--- config.mk ---
export PLATFORM = asap7
export DESIGN_NAME = fan_pid_mc_core
export DESIGN_NICKNAME = d
export VERILOG_FILES = /design/src/rtl/fan_pid_pkg.sv /design/src/rtl/fan_pid_mac.sv /design/src/rtl/fan_pid_mc_core.sv
export SDC_FILE = /design/constraint.sdc
export NUM_CORES = 1
export LEC_CHECK = 0
export ABC_AREA = 1
export BUFFER_PORTS_ARGS = -buffer_cell BUFx2_ASAP7_75t_R
export CAP_MARGIN = 10
export CORE_UTILIZATION = 67
export CORNER = TC
export DETAILED_ROUTE_END_ITERATION = 7
export PLACE_DENSITY = 0.95
export SYNTH_ARGS = -nofsm -noshare
export SYNTH_HDL_FRONTEND = slang
export SYNTH_SLANG_ARGS = --single-unit
--- constraint.sdc ---
# times in ps, capacitances in fF
create_clock -name clk_i -period 1477 [get_ports clk_i]
set_clock_uncertainty 15 [all_clocks]
set_input_delay 221.55 -clock clk_i [delete_from_list [all_inputs] [get_ports clk_i]]
set_output_delay 221.55 -clock clk_i [all_outputs]
set_load 1 [all_outputs]
--- src/rtl/fan_pid_pkg.sv ---
// Shared state encoding, term ordering and sizing helpers for the multi-channel fan PID core.
package fan_pid_pkg;

   typedef enum logic [2:0] {
      S_IDLE = 3'd0,
      S_LOAD = 3'd1,
      S_MAC  = 3'd2,
      S_WB   = 3'd3,
      S_DONE = 3'd4
   } state_t;

   // Order in which the five difference-equation terms pass through the MAC.
   localparam logic [2:0] T_B2 = 3'd0;
   localparam logic [2:0] T_B1 = 3'd1;
   localparam logic [2:0] T_B0 = 3'd2;
   localparam logic [2:0] T_A1 = 3'd3;
   localparam logic [2:0] T_A0 = 3'd4;

   function automatic int calc_acc_w(input int adc_w, input int frac_w);
      return adc_w + 2 * frac_w + 5;
   endfunction

   function automatic longint sat_max(input int adc_w, input int frac_w);
      return (longint'(1) <<< (adc_w + 2 * frac_w)) - longint'(1);
   endfunction

   function automatic longint sat_min(input int adc_w, input int frac_w);
      return -(longint'(1) <<< (adc_w + 2 * frac_w));
   endfunction

endpackage

--- src/rtl/fan_pid_mac.sv ---
// Shared signed multiply-accumulate unit: one coefficient x operand product per enabled cycle.
module fan_pid_mac
   import fan_pid_pkg::*;
#(
   parameter int REG_W = 5,
   parameter int ACC_W = 21
) (
   input  logic                    clk_i,
   input  logic                    i_clr,
   input  logic                    i_en,
   input  logic signed [REG_W-1:0] i_coef,
   input  logic signed [ACC_W-1:0] i_data,
   output logic signed [ACC_W-1:0] o_acc
);

   logic signed [ACC_W-1:0] w_coef_x;
   logic signed [ACC_W-1:0] w_prod;
   logic signed [ACC_W-1:0] r_acc;

   assign w_coef_x = ACC_W'(i_coef);
   assign w_prod   = w_coef_x * i_data;

   // Accumulator is pure datapath; the sequencer clears it before every channel.
   always_ff @(posedge clk_i) begin
      if (i_clr) begin
         r_acc <= '0;
      end else if (i_en) begin
         r_acc <= r_acc + w_prod;
      end
   end

   assign o_acc = r_acc;

endmodule

--- src/rtl/fan_pid_mc_core.sv ---
// Time-multiplexed PID core: CHANNELS independent second-order loops sharing one MAC.
module fan_pid_mc_core
   import fan_pid_pkg::*;
#(
   parameter int ADC_BITWIDTH  = 8,
   parameter int REG_BITWIDTH  = 5,
   parameter int FRAC_BITWIDTH = 4,
   parameter int CHANNELS      = 2
) (
   input  logic                                 clk_i,
   input  logic                                 rstn_i,
   input  logic                                 clk_en_PID_i,
   input  logic [CHANNELS-1:0]                  ch_en_i,
   input  logic [CHANNELS*ADC_BITWIDTH-1:0]     ADC_value_i,
   input  logic [CHANNELS*ADC_BITWIDTH-1:0]     SET_value_i,
   input  logic signed [REG_BITWIDTH-1:0]       a1_reg_i,
   input  logic signed [REG_BITWIDTH-1:0]       a0_reg_i,
   input  logic signed [REG_BITWIDTH-1:0]       b0_reg_i,
   input  logic signed [REG_BITWIDTH-1:0]       b1_reg_i,
   input  logic signed [REG_BITWIDTH-1:0]       b2_reg_i,
   output logic [CHANNELS*(ADC_BITWIDTH+1)-1:0] out_Val_o,
   output logic [CHANNELS-1:0]                  sat_o,
   output logic                                 busy_o,
   output logic                                 done_o
);

   localparam int ACC_W = calc_acc_w(ADC_BITWIDTH, FRAC_BITWIDTH);
   localparam int OUT_W = ADC_BITWIDTH + 1;
   localparam int CH_W  = (CHANNELS > 1) ? $clog2(CHANNELS) : 1;
   localparam logic signed [ACC_W-1:0] SAT_MAX = ACC_W'(sat_max(ADC_BITWIDTH, FRAC_BITWIDTH));
   localparam logic signed [ACC_W-1:0] SAT_MIN = ACC_W'(sat_min(ADC_BITWIDTH, FRAC_BITWIDTH));

   state_t                           r_state;
   logic [2:0]                       r_k;
   logic [CH_W-1:0]                  r_ch;
   logic [CHANNELS-1:0]              r_pend;
   logic [CHANNELS*ADC_BITWIDTH-1:0] r_adc, r_set;
   logic signed [REG_BITWIDTH-1:0]   r_a1, r_a0, r_b0, r_b1, r_b2;
   logic signed [ACC_W-1:0]          r_e;
   logic signed [ACC_W-1:0]          r_e1 [CHANNELS];
   logic signed [ACC_W-1:0]          r_e2 [CHANNELS];
   logic signed [ACC_W-1:0]          r_y1 [CHANNELS];
   logic signed [ACC_W-1:0]          r_y2 [CHANNELS];
   logic [CHANNELS-1:0]              r_sat;

   logic [CH_W-1:0]                  w_next_ch;
   logic [ADC_BITWIDTH-1:0]          w_set, w_adc;
   logic signed [ACC_W-1:0]          w_set_x, w_adc_x, w_err;
   logic signed [REG_BITWIDTH-1:0]   w_coef;
   logic signed [ACC_W-1:0]          w_data;
   logic signed [ACC_W-1:0]          w_acc;

   function automatic logic signed [ACC_W-1:0] clamp_y(input logic signed [ACC_W-1:0] y);
      if (y >= SAT_MAX) return SAT_MAX;
      if (y <= SAT_MIN) return SAT_MIN;
      return y;
   endfunction

   function automatic logic is_sat(input logic signed [ACC_W-1:0] y);
      return (y >= SAT_MAX) || (y <= SAT_MIN);
   endfunction

   // Lowest still-pending channel; disabled channels never enter r_pend, so they cost no cycles.
   always_comb begin
      w_next_ch = '0;
      for (int c = CHANNELS - 1; c >= 0; c--) begin
         if (r_pend[c]) w_next_ch = CH_W'(c);
      end
   end

   assign w_set   = r_set[int'(w_next_ch) * ADC_BITWIDTH +: ADC_BITWIDTH];
   assign w_adc   = r_adc[int'(w_next_ch) * ADC_BITWIDTH +: ADC_BITWIDTH];
   assign w_set_x = ACC_W'(w_set);
   assign w_adc_x = ACC_W'(w_adc);
   assign w_err   = (w_set_x - w_adc_x) <<< FRAC_BITWIDTH;

   // Feedback terms are negated on the operand side so the coefficient never has to be.
   always_comb begin
      w_coef = '0;
      w_data = '0;
      case (r_k)
         T_B2: begin w_coef = r_b2; w_data = r_e;                                 end
         T_B1: begin w_coef = r_b1; w_data = r_e1[r_ch];                          end
         T_B0: begin w_coef = r_b0; w_data = r_e2[r_ch];                          end
         T_A1: begin w_coef = r_a1; w_data = -(r_y1[r_ch] >>> FRAC_BITWIDTH);     end
         T_A0: begin w_coef = r_a0; w_data = -(r_y2[r_ch] >>> FRAC_BITWIDTH);     end
         default: begin w_coef = '0; w_data = '0;                                 end
      endcase
   end

   fan_pid_mac #(
      .REG_W (REG_BITWIDTH),
      .ACC_W (ACC_W)
   ) u_mac (
      .clk_i  (clk_i),
      .i_clr  (r_state == S_LOAD),
      .i_en   (r_state == S_MAC),
      .i_coef (w_coef),
      .i_data (w_data),
      .o_acc  (w_acc)
   );

   always_ff @(posedge clk_i or negedge rstn_i) begin
      if (!rstn_i) begin
         r_state <= S_IDLE;
         r_k     <= '0;
         r_ch    <= '0;
         r_pend  <= '0;
      end else begin
         case (r_state)
            S_IDLE: if (clk_en_PID_i) begin
               r_pend  <= ch_en_i;
               r_state <= (ch_en_i != '0) ? S_LOAD : S_DONE;
            end
            S_LOAD: begin
               r_ch              <= w_next_ch;
               r_pend[w_next_ch] <= 1'b0;
               r_k               <= T_B2;
               r_state           <= S_MAC;
            end
            S_MAC: begin
               if (r_k == T_A0) r_state <= S_WB;
               else             r_k     <= r_k + 3'd1;
            end
            S_WB:    r_state <= (r_pend != '0) ? S_LOAD : S_DONE;
            S_DONE:  r_state <= S_IDLE;
            default: r_state <= S_IDLE;
         endcase
      end
   end

   always_ff @(posedge clk_i) begin
      if (r_state == S_IDLE && clk_en_PID_i) begin
         r_adc <= ADC_value_i;
         r_set <= SET_value_i;
         r_a1  <= a1_reg_i;
         r_a0  <= a0_reg_i;
         r_b0  <= b0_reg_i;
         r_b1  <= b1_reg_i;
         r_b2  <= b2_reg_i;
      end
      if (r_state == S_LOAD) r_e <= w_err;
   end

   always_ff @(posedge clk_i or negedge rstn_i) begin
      if (!rstn_i) begin
         for (int c = 0; c < CHANNELS; c++) begin
            r_e1[c] <= '0;
            r_e2[c] <= '0;
            r_y1[c] <= '0;
            r_y2[c] <= '0;
         end
         r_sat <= '0;
      end else if (r_state == S_WB) begin
         r_e1[r_ch]  <= r_e;
         r_e2[r_ch]  <= r_e1[r_ch];
         r_y1[r_ch]  <= clamp_y(w_acc);
         r_y2[r_ch]  <= r_y1[r_ch];
         r_sat[r_ch] <= is_sat(w_acc);
      end
   end

   for (genvar g = 0; g < CHANNELS; g++) begin : g_out
      assign out_Val_o[g*OUT_W +: OUT_W] = r_y1[g][2*FRAC_BITWIDTH +: OUT_W];
   end

   assign sat_o  = r_sat;
   assign busy_o = (r_state == S_LOAD) || (r_state == S_MAC) || (r_state == S_WB);
   assign done_o = (r_state == S_DONE);

endmodule

==> results of run 1 <==
==> kinds of logic after synthesis <==
logic type	share of synthesized area
flops	0.329
buf+inv	0.0889
fa+ha+maj	0.0778
simple gates	0.251
compound gates	0.206
other cells	0.000229
xor+xnor	0.0473
==> layout make-up <==
| class | instances | area [um^2] |
|---|---|---|
| multi-input combinational | 1050 | 111 |
| fill | 1158 | 74.4 |
| inverter | 226 | 10.0 |
| tap | 124 | 3.62 |
| tie | 99 | 4.33 |
| clock inverter | 15 | 5.39 |
| clock buffer | 17 | 3.37 |
| sequential | 186 | 62.9 |
| timing repair buffer | 89 | 6.65 |
==> layer usage <==
layer  vias to the layer above  global-route usage
M1                        4964                   -
M2                        7556               0.320
M3                        1409               0.306
M4                         129              0.0371
M5                           6              0.0270
M6                           0                   0
M7                           -                   0
==> metrics by stage <==
step | utilization | std cells | area (um^2) | hold slack [ps] | setup WS [ps]
final | 0.736 | 1806 | 208 | 46.8 | 300
after global routing | 0.736 | 1806 | 208 | 50.1 | 267
after CTS | 0.736 | 1806 | 208 | 47.5 | 318
after detailed placement | 0.705 | 1774 | 199 | 50.1 | 331
after global placement | 0.705 | 1774 | 199 | 48.9 | 364
after floorplan | - | 1650 | 196 | 46.7 | 482
==> flip-flops by register name, summed over array words and instances (netlist names), 5 cells and up <==
register,cells
out_Val_o,16
r_a0,5
r_a1,5
r_adc,16
r_b0,5
r_b1,5
r_b2,5
r_e,9
r_e1,18
r_e2,18
r_set,16
r_y1,10
r_y2,26
u_mac.o_acc,21
==> critical path: cells and delay by family, from the launching register on <==
kind,cells,cell delay [ps]
AO/OA/AOI/OAI,6,157
adder cells (fa/ha/maj),3,258
flip-flops,1,149
AND/OR/NAND/NOR,15,377
XOR/XNOR,2,84
buffers and inverters,4,107
==> cells in the final DEF (no fill, tap or decap), types with 35 or more instances in the layout <==
master,n
NAND2x1,85
OA21x2,38
AND3x1,91
TIEHIx1,99
DFFHQNx1,87
FAx1,71
DFFASRHQNx1,99
NOR2x1,193
INVx1,221
AND2x2,90
XOR2x2,42
AOI21x1,35
BUFx2,82
AO21x1,249
==> final timing paths <==
kind                         start               to  slack, ps  cells after the start
setup / recovery              r_ch  u_mac.o_acc[17]        300                     30
hold / removal             r_e1[9]          r_e2[9]         47                      1
setup reg to reg              r_ch  u_mac.o_acc[17]        300                     30
hold reg to reg            r_e1[9]          r_e2[9]         47                      1
max in group asynchronous   rstn_i         r_y1[28]       1175                      2
min in group asynchronous   rstn_i          r_e1[4]        123                      1
==> results.md, run 1 <==
* DRC at 0
* Synthesis-to-finish area growth at 8.52%
* WP data required at 1537 ps
* Critical-path top delay cell: DFFASRHQNx1
* M2 Wirelength at 1230 um
* GPL Wtd Cong at 0.627
* Proportion of register bits with asynchronous set or reset after synthesis at 0.532
* Kind of end point of the critical path: flop
* Dominant cells by area after synthesis: DFFASRHQNx1 20%, DFFHQNx1 13%, AO21x1 11%, NOR2x1 8.8%, FAx1 7.6%
* Post-route setup TNS at 0 ps
* Crit share post-route at 0.797
* Critical Path Start Type: flop
* Count of port buffers added during placement at 83
* Share of final-layout standard cells stronger than drive strength 1 at 0.197
* WL per Instance at 2.30 um
* Number of standard cells after synthesis at 1552
* Most common cell in the netlist: AO21x1
* Post-detailed-route count of antenna-violating nets at 0
* Wire length of the first global-routing pass at 6590 um
* Total of max-cap violations at 0
* Combined area of all synthesized cells at 191 um^2
* Count of unique library cells instantiated by Yosys at 46
* Yosys top cell by area: DFFASRHQNx1
* Clk slew on worst S/H paths at 23 ps
* Wire length on M3 at 2150 um
* Core outline area at 282 um^2
* Stage delay of the slowest cell on the critical path at 149 ps
* H-tree depth reported by CTS at 4
* Main synth FF type: DFFASRHQNx1
* Via Count at 14100
* Crit Path Max Fanout at 42
* RSZ-0062 raised after global routing: no
* Sequential element share of the synthesized area at 0.329
* Clock buffers created by TritonCTS at 17
* DP Wirelength at 2990 um
* Number of setup violations in the final report at 0
* Final number of max-transition violations at 0
* Vias per cell at 7.79
* Initial detailed-routing violation count at 556
* Routed Wire Length at 4160 um
* Maximum clock frequency at 850 MHz
* Die Span Y at 18.9 um
* FP Rows at 62
* Initial core utilization at 0.678
* Global route total overflow at 0
* Horiz. Die Dim at 18.9 um
* Number of top-level pins at 84
* GRT Total Usage at 0.142
* CP arrival at 1237 ps
* Pin count of the biggest net entering global routing at 76
* Minimum clock period after layout at 1177 ps
* Top layer in use: M6
* Most common cell type on the critical path: AND2x2
* Number of gates given a new drive strength after cts at 0
* Buffers inserted during post-CTS setup optimization at 0
* First-pass detailed-route iteration total at 6
* Slew margin rel. at 0.243
* Hold Fails Final Rpt at 0
* Syn avg cell area at 0.123 um^2
* Number of hold-repair buffers added at the cts stage at 0
* Top cell type's share of synthesized area at 0.196
* Maximum count of clock buffers along a single path at 2
* Status: finished, final reports clean
* Clk Tree Root Cell: BUFx4
* Clock latency on the worst-skew pair at 94 ps
* Post-layout nets at 1802
* M4 WL at 678 um
* CTS tree: built
* DIE AREA at 357 um^2
* Ant. Diodes at 0
* Synthesis warning total at 1
* Via count of the first global-routing pass at 12900
* Flip-flop and latch count after synthesis at 186
* Commonest cells in the synthesized netlist: 249 x AO21x1, 222 x INVx1, 193 x NOR2x1
* Worst hold path type: flop to flop
* Type of the worst setup path: flop to flop
* Slew of the pin with the lowest slew margin at 242 ps
* Clock sink count at 186
Power of run 1 is not shown: default switching activity piles up to over one toggle a cycle in this logic, so the estimate is an artifact.
==> run 2, diff against run 1 <==
--- a/config.mk
+++ b/config.mk
@@ -5,13 +5,13 @@
 export SDC_FILE = /design/constraint.sdc
 export NUM_CORES = 1
 export LEC_CHECK = 0
-export ABC_AREA = 1
+export ABC_AREA = 0
 export BUFFER_PORTS_ARGS = -buffer_cell BUFx2_ASAP7_75t_R
 export CAP_MARGIN = 10
-export CORE_UTILIZATION = 67
+export CORE_UTILIZATION = 62
 export CORNER = TC
 export DETAILED_ROUTE_END_ITERATION = 7
-export PLACE_DENSITY = 0.95
+export PLACE_DENSITY = 0.91
 export SYNTH_ARGS = -nofsm -noshare
 export SYNTH_HDL_FRONTEND = slang
 export SYNTH_SLANG_ARGS = --single-unit
==> constraint.sdc (replaced) <==
# times in ps, capacitances in fF
create_clock -name clk_i -period 1160 [get_ports clk_i]
set_clock_uncertainty 15 [all_clocks]
set_input_delay 174 -clock clk_i [delete_from_list [all_inputs] [get_ports clk_i]]
set_output_delay 174 -clock clk_i [all_outputs]
set_load 1 [all_outputs]
==> results.md, run 2 <==
* Register bank with the most flops: r_y2
* Hold Path Cell Cnt at 1 (unchanged)
* Clock buffers created by TritonCTS at 17 (unchanged)
* Post-layout nets at 1639 (-9.0%)
* Hold Fails Final Rpt at 0 (unchanged)
* CTS tree: built
* Most common cell in the netlist: AO21x1
* Number of gates given a new drive strength after cts at 0 (unchanged)
* Core outline area at 294 um^2 (+4.2%)
* Via Count at 12800 (-8.8%)
* DP Wirelength at 2740 um (-8.4%)
* Post-detailed-route count of antenna-violating nets at 0 (unchanged)
* Final number of max-transition violations at 0 (unchanged)
* Routed Wire Length at 3710 um (-11%)
* Sequential element share of the synthesized area at 0.338 (+0.00949)
* WP data required at 1218 ps (-319 ps)
* First-pass detailed-route iteration total at 4 (-2)
* Number of top-level pins at 84 (unchanged)
* Clock latency on the worst-skew pair at 90 ps (-3 ps)
* GPL Wtd Cong at 0.644 (+2.8%)
* RSZ-0062 raised after global routing: no
* Horiz. Die Dim at 19.3 um (+2.2%)
* Main synth FF type: DFFASRHQNx1
* Synthesis warning total at 1 (unchanged)
* Count of port buffers added during placement at 83 (unchanged)
* Xor/xnor cell area share of the yosys netlist at 0.0790 (+0.0316)
* Number of standard cells after synthesis at 1388 (-11%)
* Clk slew on worst S/H paths at 19 ps (-4 ps)
* Maximum clock frequency at 923 MHz (+8.6%)
* DIE AREA at 373 um^2 (+4.5%)
* Number of flip-flops in the largest register at 26 (unchanged)
* Clk Tree Root Cell: BUFx4
* Crit Path Max Fanout at 17 (-60%)
* Critical-path top delay cell: DFFASRHQNx1
* Proportion of register bits with asynchronous set or reset after synthesis at 0.532 (unchanged)
* Type of the worst setup path: flop to flop
* Critical Path Start Type: flop
* Post-detailed-placement cell area at 194 um^2 (-2.3%)
* Synthesis-to-finish area growth at 8.15%
* Number of hold-repair buffers added at the cts stage at 0 (unchanged)
* Initial detailed-routing violation count at 439 (-21%)
* Most common cell type on the critical path: FAx1
* Share of the core filled with cells at 0.684 (-0.0520)
* Area of all placed cells without fillers at 201 um^2 (-3.1%)
* FP Rows at 63 (+1.6%)
* Number of setup violations in the final report at 0 (unchanged)
* Most common library cell in the layout ignoring fill and taps: AO21x1
* Worst hold path type: flop to flop
* Worst Reg-to-Reg Cells at 25 (-17%)
* GRT Total Usage at 0.125 (-0.0166)
* Combined area of all synthesized cells at 186 um^2 (-2.8%)
* Post-synthesis compound-gate area fraction at 0.212 (+0.00540)
* Slew margin rel. at 0.201 (-0.0426)
* Top cell type's share of synthesized area at 0.202 (+0.00566)
* Ant. Diodes at 0 (unchanged)
* Sum of buffers and inverters on the critical path at 3 (-1)
* Maximum count of clock buffers along a single path at 2 (unchanged)
* Largest family of logic cells by synthesized area: simple AND/OR/NAND/NOR gates
* Yosys top cell by area: DFFASRHQNx1
* Slew of the pin with the lowest slew margin at 256 ps (+13.6 ps)
* Share of synthesized cell area in and, or, nand and nor gates at 0.222 (-0.0288)
* Arithmetic-cell share of the synthesized area counting full adders, half adders and majority gates at 0.0864 (+0.00860)
* Clock sink count at 186 (unchanged)
* Share of final-layout standard cells stronger than drive strength 1 at 0.318 (+0.121)
* Minimum clock period after layout at 1084 ps (-93.3 ps)
* Commonest cells after routing, fill and taps aside: 149 x AO21x1, 112 x AND2x2, 109 x NOR2x1
* DRC at 0 (unchanged)
* Cell depth of the worst setup path at 25 (-17%)
* Via count of the first global-routing pass at 11700 (-9.7%)
* Pin count of the biggest net entering global routing at 119 (+57%)
* Crit share post-route at 0.934 (+0.137)
* Syn avg cell area at 0.134 um^2 (+8.7%)
* Buffers inserted during post-CTS setup optimization at 0 (unchanged)
* Commonest cells in the synthesized netlist: 149 x AO21x1, 112 x AND2x2, 109 x NOR2x1
* Wire length of the first global-routing pass at 5990 um (-9.1%)
* Stage delay of the slowest cell on the critical path at 117 ps (-33 ps)
* WL per Instance at 2.26 um (-1.9%)
* CP arrival at 1142 ps (-95 ps)
* Flip-flop and latch count after synthesis at 186 (unchanged)
* Kind of end point of the critical path: flop
* H-tree depth reported by CTS at 4 (unchanged)
* Dominant cells by area after synthesis: DFFASRHQNx1 20%, DFFHQNx1 14%, FAx1 7.8%, AO21x1 7.0%, AND2x2 5.3%
* Post-route setup TNS at 0 ps (unchanged)
* Global route total overflow at 0 (unchanged)
* Filler instances at 1327 (+15%)
* Initial core utilization at 0.633 (-0.0457)
* Total of max-cap violations at 0 (unchanged)
* Die Span Y at 19.3 um (+2.2%)
* Count of unique library cells instantiated by Yosys at 43 (-6.5%)
* Vias per cell at 7.80 (+0.11%)
* Gate family responsible for the most delay along the worst path: adder cells
* Status: finished, final reports clean
run 2: cell types whose count changed after synthesis, sizes merged, moves of 15 or more:
cell / previous run / this run
AND2: 92 / 114
AND3: 93 / 68
AO21: 249 / 151
AOI21: 35 / 52
INV: 226 / 97
NOR2: 199 / 109
OA21: 38 / 78
OAI21: 30 / 15
OAI22: 2 / 24
OR2: 4 / 31
XNOR2: 11 / 65
XOR2: 45 / 26
run 2: kinds of logic after synthesis:
| kind of cell | Yosys count |
|---|---|
| xor+xnor | 91 |
| other cells | 1 |
| compound gates | 367 |
| fa+ha+maj | 83 |
| simple gates | 464 |
| flops | 186 |
| buf+inv | 196 |
run 2: final timing paths:
| kind | start | to | slack (ps) |
|---|---|---|---|
| setup / recovery | r_k[1] | u_mac.o_acc[19] | 76 |
| hold / removal | r_e2[40] | r_e2[40] | 43 |
| setup reg to reg | r_k[1] | u_mac.o_acc[19] | 76 |
| hold reg to reg | r_e2[40] | r_e2[40] | 43 |
| max in group asynchronous | rstn_i | r_y1[4] | 907 |
| min in group asynchronous | rstn_i | r_e2[27] | 79 |
run 2: final cells by class:
| type | count | area [um^2] | area share |
|---|---|---|---|
| clock inverter | 10 | 2.27 | 0.0113 |
| clock buffer | 22 | 4.64 | 0.0231 |
| tie | 99 | 4.33 | 0.0215 |
| timing repair buffer | 100 | 7.61 | 0.0378 |
| inverter | 97 | 4.30 | 0.0214 |
| multi-input combinational | 1005 | 111 | 0.554 |
| tap | 126 | 3.67 | 0.0183 |
| sequential | 186 | 62.9 | 0.313 |
run 2: metrics by stage:
| step | hold slack (ps) | worst slack (ps) | cells |
|---|---|---|---|
| CTS | 42.5 | 81.1 | 1645 |
| detailed placement | 42.9 | 88.1 | 1613 |
| floorplan | 39.8 | 115 | 1486 |
| finish | 42.5 | 76.4 | 1645 |
| global route | 43.9 | 46.0 | 1645 |
| global placement | 41.1 | 106 | 1613 |
run 2: layer usage:
layer	part of all wire	track usage	wire (um)
M7	0	0	0
M3	0.52	0.258	1920
M6	0	0	0
M4	0.14	0.0361	517
M2	0.33	0.298	1220
M5	0.013	0.0180	50
Power of run 2 is left out for the same reason.
